### src/rtl/trajectory_sampler_pkg.sv
// trajectory_sampler_pkg
// Shared definitions for the trajectory sampler.
// Contents:
//   state_e    - sampler FSM states
//   ACC_W      - width of the signed fixed-point accumulators
//   SAT16_MAX  - clamp value for 16-bit position outputs
//   *_SCALE    - x100 unit scale used by the upstream parameter stage
//   sat_u16    - shift an accumulator down to integer cm and clamp to 0..0xFFFF
package trajectory_sampler_pkg;

    typedef enum logic [1:0] {
        IDLE = 2'd0,
        EMIT = 2'd1,
        STEP = 2'd2
    } state_e;

    localparam int          ACC_W      = 40;
    localparam logic [15:0] SAT16_MAX  = 16'hFFFF;
    localparam int          VEL_SCALE  = 32'd100;
    localparam int          GRAV_SCALE = 32'd100;
    localparam int          POS_SCALE  = 32'd100;

    // Negative values (below ground) map to 0; anything above 16 bits clamps.
    function automatic logic [15:0] sat_u16(input logic signed [ACC_W-1:0] acc,
                                            input int                      shift);
        logic signed [ACC_W-1:0] scaled;
        scaled = acc >>> shift;
        if (acc[ACC_W-1]) begin
            sat_u16 = 16'd0;
        end else if (scaled[ACC_W-1:16] != {(ACC_W-16){1'b0}}) begin
            sat_u16 = SAT16_MAX;
        end else begin
            sat_u16 = scaled[15:0];
        end
    endfunction

endpackage

### src/rtl/trajectory_sampler_step.sv
// traj_step_datapath
// Fixed-point flight integrator. Holds the position/velocity accumulators,
// applies one Euler step per step_i, and keeps registered, clamped copies of
// the current position for the sampler outputs.
// Ports:
//   clk_i, rst_ni        - clock, asynchronous active-low reset
//   load_i               - start a flight: clear positions, latch vx/vy/g
//   step_i               - advance the flight by one time step
//   vx_i, vy_i, g_i      - launch velocity components and gravity (x100)
//   sample_x_o/_y_o      - registered clamped position in cm
//   touchdown_o          - the step taken this cycle ends below ground
module traj_step_datapath
    import trajectory_sampler_pkg::*;
#(
    parameter int DT_SHIFT = 4
) (
    input  logic        clk_i,
    input  logic        rst_ni,
    input  logic        load_i,
    input  logic        step_i,
    input  logic [15:0] vx_i,
    input  logic [15:0] vy_i,
    input  logic [15:0] g_i,
    output logic [15:0] sample_x_o,
    output logic [15:0] sample_y_o,
    output logic        touchdown_o
);

    localparam int EXT_W = ACC_W - 16;

    // x: DT_SHIFT fraction bits, vy: DT_SHIFT, y: 2*DT_SHIFT
    logic signed [ACC_W-1:0] x_acc_q, x_acc_d;
    logic signed [ACC_W-1:0] y_acc_q, y_acc_d;
    logic signed [ACC_W-1:0] vy_acc_q, vy_acc_d;
    logic [15:0]             vx_q, vx_d, g_q, g_d;
    logic [15:0]             sx_q, sx_d, sy_q, sy_d;

    // Next-state of the integrator; every update uses the old values only.
    always_comb begin
        x_acc_d  = x_acc_q;
        y_acc_d  = y_acc_q;
        vy_acc_d = vy_acc_q;
        vx_d     = vx_q;
        g_d      = g_q;
        if (load_i) begin
            x_acc_d  = {ACC_W{1'b0}};
            y_acc_d  = {ACC_W{1'b0}};
            vy_acc_d = {{EXT_W{1'b0}}, vy_i} << DT_SHIFT;
            vx_d     = vx_i;
            g_d      = g_i;
        end else if (step_i) begin
            x_acc_d  = x_acc_q + {{EXT_W{1'b0}}, vx_q};
            y_acc_d  = y_acc_q + vy_acc_q;
            vy_acc_d = vy_acc_q - {{EXT_W{1'b0}}, g_q};
        end else begin
            x_acc_d  = x_acc_q;
        end
        sx_d        = sat_u16(x_acc_d, DT_SHIFT);
        sy_d        = sat_u16(y_acc_d, 2 * DT_SHIFT);
        touchdown_o = step_i & y_acc_d[ACC_W-1];
    end

    // Accumulator and output registers.
    always_ff @(posedge clk_i or negedge rst_ni) begin
        if (!rst_ni) begin
            x_acc_q  <= {ACC_W{1'b0}};
            y_acc_q  <= {ACC_W{1'b0}};
            vy_acc_q <= {ACC_W{1'b0}};
            vx_q     <= 16'd0;
            g_q      <= 16'd0;
            sx_q     <= 16'd0;
            sy_q     <= 16'd0;
        end else begin
            x_acc_q  <= x_acc_d;
            y_acc_q  <= y_acc_d;
            vy_acc_q <= vy_acc_d;
            vx_q     <= vx_d;
            g_q      <= g_d;
            sx_q     <= sx_d;
            sy_q     <= sy_d;
        end
    end

    assign sample_x_o = sx_q;
    assign sample_y_o = sy_q;

endmodule

### src/rtl/trajectory_sampler.sv
// trajectory_sampler
// Integrates a projectile flight in 2^-DT_SHIFT s steps and streams (x, y)
// samples over valid/ready until touchdown or MAX_SAMPLES samples.
// Ports:
//   clk, reset (async active-low), start, abort (synchronous)
//   horizontalVelocity, verticalVelocity, customGravity - launch inputs (x100)
//   busy, done                      - status; done pulses after the last accept
//   sample_valid/ready              - output handshake
//   sample_x, sample_y, sample_idx, sample_last - registered sample payload
module trajectory_sampler
    import trajectory_sampler_pkg::*;
#(
    parameter int DT_SHIFT    = 4,
    parameter int MAX_SAMPLES = 1024,
    parameter int IDX_W       = 10
) (
    input  logic             clk,
    input  logic             reset,
    input  logic             start,
    input  logic             abort,
    input  logic [15:0]      horizontalVelocity,
    input  logic [15:0]      verticalVelocity,
    input  logic [15:0]      customGravity,
    output logic             busy,
    output logic             done,
    output logic             sample_valid,
    input  logic             sample_ready,
    output logic [15:0]      sample_x,
    output logic [15:0]      sample_y,
    output logic [IDX_W-1:0] sample_idx,
    output logic             sample_last
);

    localparam logic [IDX_W-1:0] LAST_IDX = IDX_W'(MAX_SAMPLES - 1);
    localparam logic [IDX_W-1:0] IDX_ONE  = {{(IDX_W-1){1'b0}}, 1'b1};

    state_e           state_q, state_d;
    logic [IDX_W-1:0] idx_q, idx_d;
    logic             last_q, last_d;
    logic             busy_q, busy_d;
    logic             done_q, done_d;
    logic             valid_q, valid_d;
    logic             load_s, step_s, touchdown_s;

    // FSM next state, datapath controls and registered status next values.
    always_comb begin
        state_d = state_q;
        load_s  = 1'b0;
        step_s  = 1'b0;
        done_d  = 1'b0;
        case (state_q)
            IDLE: begin
                if (start) begin
                    load_s  = 1'b1;
                    state_d = EMIT;
                end else begin
                    state_d = IDLE;
                end
            end
            EMIT: begin
                if (valid_q && sample_ready) begin
                    if (last_q) begin
                        state_d = IDLE;
                        done_d  = 1'b1;
                    end else begin
                        state_d = STEP;
                    end
                end else begin
                    state_d = EMIT;
                end
            end
            STEP: begin
                step_s  = 1'b1;
                state_d = EMIT;
            end
            default: begin
                state_d = IDLE;
            end
        endcase
        // Abort outranks start and the handshake, and suppresses done.
        if (abort) begin
            state_d = IDLE;
            load_s  = 1'b0;
            step_s  = 1'b0;
            done_d  = 1'b0;
        end else begin
            state_d = state_d;
        end
        valid_d = (state_d == EMIT);
        busy_d  = (state_d != IDLE);
    end

    // Sample index and last flag; kept apart from the FSM block because
    // touchdown_s is derived from step_s through the datapath.
    always_comb begin
        idx_d  = idx_q;
        last_d = last_q;
        if (load_s) begin
            idx_d  = {IDX_W{1'b0}};
            last_d = 1'b0;
        end else if (step_s) begin
            idx_d  = idx_q + IDX_ONE;
            last_d = touchdown_s || ((idx_q + IDX_ONE) == LAST_IDX);
        end else begin
            idx_d  = idx_q;
        end
    end

    // Control and status registers.
    always_ff @(posedge clk or negedge reset) begin
        if (!reset) begin
            state_q <= IDLE;
            idx_q   <= {IDX_W{1'b0}};
            last_q  <= 1'b0;
            busy_q  <= 1'b0;
            done_q  <= 1'b0;
            valid_q <= 1'b0;
        end else begin
            state_q <= state_d;
            idx_q   <= idx_d;
            last_q  <= last_d;
            busy_q  <= busy_d;
            done_q  <= done_d;
            valid_q <= valid_d;
        end
    end

    traj_step_datapath #(
        .DT_SHIFT (DT_SHIFT)
    ) u_datapath (
        .clk_i       (clk),
        .rst_ni      (reset),
        .load_i      (load_s),
        .step_i      (step_s),
        .vx_i        (horizontalVelocity),
        .vy_i        (verticalVelocity),
        .g_i         (customGravity),
        .sample_x_o  (sample_x),
        .sample_y_o  (sample_y),
        .touchdown_o (touchdown_s)
    );

    assign busy         = busy_q;
    assign done         = done_q;
    assign sample_valid = valid_q;
    assign sample_idx   = idx_q;
    assign sample_last  = last_q;

endmodule

### config.mk
export PLATFORM = ihp-sg13g2
export DESIGN_NAME = trajectory_sampler
export DESIGN_NICKNAME = d
export VERILOG_FILES = /design/src/rtl/trajectory_sampler_pkg.sv /design/src/rtl/trajectory_sampler_step.sv /design/src/rtl/trajectory_sampler.sv
export SDC_FILE = /design/constraint.sdc
export NUM_CORES = 1
export LEC_CHECK = 0
export ABC_CLOCK_PERIOD_IN_PS = 7400
export BUFFER_PORTS_ARGS = -buffer_cell sg13g2_buf_2
export CELL_PAD_IN_SITES_DETAIL_PLACEMENT = 0
export CELL_PAD_IN_SITES_GLOBAL_PLACEMENT = 1
export CORE_MARGIN = 17
export CORE_UTILIZATION = 45
export CTS_CLUSTER_DIAMETER = 100
export CTS_CLUSTER_SIZE = 6
export DETAILED_ROUTE_END_ITERATION = 8
export PLACE_DENSITY = 0.79
export SLEW_MARGIN = 20
export SYNTH_ARGS = -nofsm -noshare
export SYNTH_HDL_FRONTEND = slang
export SYNTH_HIERARCHICAL = 1
export SYNTH_SLANG_ARGS = --single-unit
export TNS_END_PERCENT = 1
### constraint.sdc
create_clock -name clk -period 7.4 [get_ports clk]
set_input_delay 0.74 -clock clk [delete_from_list [all_inputs] [get_ports clk]]
set_output_delay 0.74 -clock clk [all_outputs]
set_load 0.005 [all_outputs]
==> impl_metrics.env <==
export IMPL_syn_area_per_cell_um2=14.8
export IMPL_min_period_ns=3.25
export IMPL_ys_ff_latch=199
export IMPL_vias=10700
export IMPL_place_congestion=0.492
export IMPL_dp_hpwl_um=32700
export IMPL_final_setup_viol_count=0
export IMPL_criticalPathCategory="reg2reg"
export IMPL_ys_warn_count=4
export IMPL_status="finished with violations"
export IMPL_fmax_mhz=307
export IMPL_ys_seq_area_share_pct=42.1
export IMPL_route_metal3_wl_um=19700
export IMPL_grt_pass1_vias=11000
export IMPL_cts_max_level=5
export IMPL_max_slew_margin_pct=81.7
export IMPL_critical_path_top_delay_family="simple AND/OR/NAND/NOR gates"
export IMPL_antenna_left=0
export IMPL_track_usage_pct=8.27
export IMPL_io_pins=99
export IMPL_synth_cells=1566
export IMPL_grt_max_degree=17
export IMPL_holdBufCountCts=0
export IMPL_grt_overflow=0
export IMPL_hold_ws_ns=0.312
export IMPL_worstPathArrival_ns=3.50
export IMPL_crit_path_start_kind="flop"
export IMPL_vias_per_cell=6.25
export IMPL_die_h_um=261
export IMPL_final_max_slew_viol_count=0
export IMPL_initial_utilization_pct=45.9
export IMPL_clkLatencyLatePin_ns=0.38
export IMPL_cts_tree="done"
export IMPL_drt_iter0_markers=514
export IMPL_taps=0
export IMPL_clockRootBuffer="buf_8"
export IMPL_min_period_over_period_pct=44.0
export IMPL_slowest_delay_ns=0.48
export IMPL_dpl_cell_area_um2=23800
export IMPL_grt_pass1_wl_um=69300
export IMPL_clockBufferDepth=3
export IMPL_syn2layout_area_growth_pct=9.51
export IMPL_crit_slowest_cell="a221oi_1"
export IMPL_design_area_um2=25400
export IMPL_fin_nets=1761
export IMPL_rsz0062_at_grt="no"
export IMPL_cts_setup_buffers=0
export IMPL_syn_num_nets=1619
export IMPL_diodes=0
export IMPL_crit_required_ns=7.64
export IMPL_drt_pass1_iterations=7
export IMPL_cp_max_fo=8
export IMPL_cts_resized_gates=0
export IMPL_failed_checks="max-fanout violations"
export IMPL_clock_sink_count=199
export IMPL_worst_pin_slew_ns=0.460
export IMPL_antenna_found_initial=0
export IMPL_finalSetupTns_ns=0
export IMPL_endpoint_kind="flop"
export IMPL_wl_metal2_um=22400
export IMPL_coreArea_um2=50500
export IMPL_wl_per_cell_um=25.0
export IMPL_drv_fanout=1
export IMPL_portBuffers=98
export IMPL_die_w_um=261
export IMPL_synth_flop_cell="dfrbpq_1"
export IMPL_hp_class="reg2reg"
export IMPL_hold_viol=0
export IMPL_crit_chain="or2_1 -> nand4_1 -> nand4_1 -> nand3_1 -> a221oi_1 -> nand3b_1 -> a221oi_1 -> nor4_2 -> xor2_1 -> nor2_1 -> or3_1 -> or4_1 -> nor4_2 -> buf_1 -> buf_1 -> a21oi_1"
export IMPL_synth_area_um2=23200
export IMPL_routed_wl_um=42800
export IMPL_worst_clock_skew_ns=0.0124
export IMPL_rows=59
export IMPL_netlist_cell_type_count=37
export IMPL_die_area_um2=68100
export IMPL_metal4_length_um=700
export IMPL_critPathBufInv=2
export IMPL_power_density_nw_per_um2=118
export IMPL_totalPowerFinal_mw=3.00
export IMPL_drcViolationCount=0
export IMPL_drive_gt1_share_pct=10.2
export IMPL_cts_made_buffers=49
export IMPL_max_vdd_ir_drop_mv=2.11
export IMPL_path_clk_slew_ns=0.03
export IMPL_leakage_nw=1690
export IMPL_fin_util_pct=50.2
export IMPL_maxCapViolations=0
==> logic make-up after synthesis <==
group / count (synthesis) / share of synthesized area [%]
AOI/OAI and AO/OA: 296 / 13.2
and+or+nand+nor: 636 / 23.8
xor gates and xnor gates: 187 / 11.7
DFF: 199 / 42.1
buffers and inverters: 216 / 6.76
muxes: 32 / 2.50
==> worst paths after layout <==
path | startpoint | cells past startpoint | endpoint | slack, ns
setup / recovery | u_datapath/vy_acc_q[6] | 16 | u_datapath/sample_y_o[0] | 4.15
hold / removal | sample_last | 2 | done | 0.31
setup reg to reg | u_datapath/vy_acc_q[6] | 16 | u_datapath/sample_y_o[0] | 4.15
hold reg to reg | sample_last | 2 | done | 0.31
max in group asynchronous | reset | 8 | u_datapath/vy_acc_q[11] | 4.88
min in group asynchronous | reset | 1 | sample_idx[1] | 0.58
==> power by group <==
part	switching, mW	internal (mW)
Combinational	0.217	0.168
Sequential	0.0660	1.56
Clock	0.341	0.645
Total	0.623	2.37
==> stage by stage <==
stage / std cells / setup WS [ns]
after global routing: 1713 / 3.83
after floorplan: 1566 / 4.41
after detailed placement: 1657 / 4.09
after CTS: 1713 / 4.11
final: 1713 / 4.15
after global placement: 1657 / 4.12
==> layer usage <==
metal	global-route usage [%]	part of all wire, %	up-vias
Metal1	-	-	5643
Metal2	19.9	52	4897
Metal3	13.8	46	160
Metal4	0	1.6	0
Metal5	0	0	-
==> synthesized netlist by cell type, drive strengths merged, types with 6 or more instances <==
library cell	count	area, um2
o21ai	101	916
nand3b	12	152
nor3	54	504
xor2	61	885
buf	118	1030
nand3	40	363
nor2b	12	109
nand2	149	1090
nand4	16	174
xnor2	126	1830
and4	6	87.1
nand2b	24	218
a21oi	118	1140
a22oi	16	174
mux2	32	581
a221oi	35	508
nor2	181	1330
inv	98	535
and3	12	152
or2	62	564
dfrbpq	199	9750
and2	34	308
or3	13	167
nor4	16	218
a21o	26	330
==> state kept, by name, summed over array words and instances, names as in the netlist <==
register and cells:
u_datapath/y_acc_q 40, u_datapath/g_q 16, u_datapath/vy_acc_q 40, sample_idx 10, busy 1, done 1, u_datapath/sample_x_o 16, u_datapath/vx_q 16
u_datapath/x_acc_q 40, u_datapath/sample_y_o 16, state_q 1, sample_last 1, sample_valid 1
==> worst reg2reg max path, stage delays in order (launching register included) <==
cell and delay [ns]:
dfrbpq_1 0.24, or2_1 0.13, nand4_1 0.15, nand4_1 0.08, nand3_1 0.28, a221oi_1 0.48
nand3b_1 0.19, a221oi_1 0.09, nor4_2 0.16, xor2_1 0.13, nor2_1 0.06, or3_1 0.15
or4_1 0.21, nor4_2 0.16, buf_1 0.25, buf_1 0.25, a21oi_1 0.10
==> cells in the final DEF (no fill, tap or decap), types with 2 or more instances in the layout <==
master | netlist | final
a21o_1 | 26 | 26
a21oi_1 | 106 | 106
a21oi_2 | 12 | 12
a221oi_1 | 35 | 35
a22oi_1 | 16 | 16
and2_1 | 34 | 34
and3_1 | 12 | 12
and4_1 | 6 | 6
buf_1 | 85 | 111
buf_16 | 0 | 16
buf_2 | 20 | 98
buf_8 | 5 | 33
dfrbpq_1 | 199 | 199
inv_1 | 97 | 104
mux2_1 | 32 | 32
nand2_1 | 148 | 148
nand2b_1 | 24 | 24
nand3_1 | 40 | 40
nand3b_1 | 12 | 12
nand4_1 | 16 | 16
nor2_1 | 176 | 176
nor2_2 | 5 | 5
nor2b_1 | 12 | 12
nor3_1 | 52 | 52
nor3_2 | 2 | 2
nor4_1 | 12 | 12
nor4_2 | 4 | 4
o21ai_1 | 101 | 101
or2_1 | 61 | 61
or3_1 | 12 | 12
or4_1 | 5 | 5
xnor2_1 | 126 | 126
xor2_1 | 61 | 61
==> cell type report <==
class,count,area (um2)
inverter,98,535
clock buffer,49,1500
sequential,199,9750
fill,2937,25100
multi-input combinational,1151,11900
clock inverter,7,38.1
timing repair buffer,209,1690
Power figures use the tool's default switching activity.
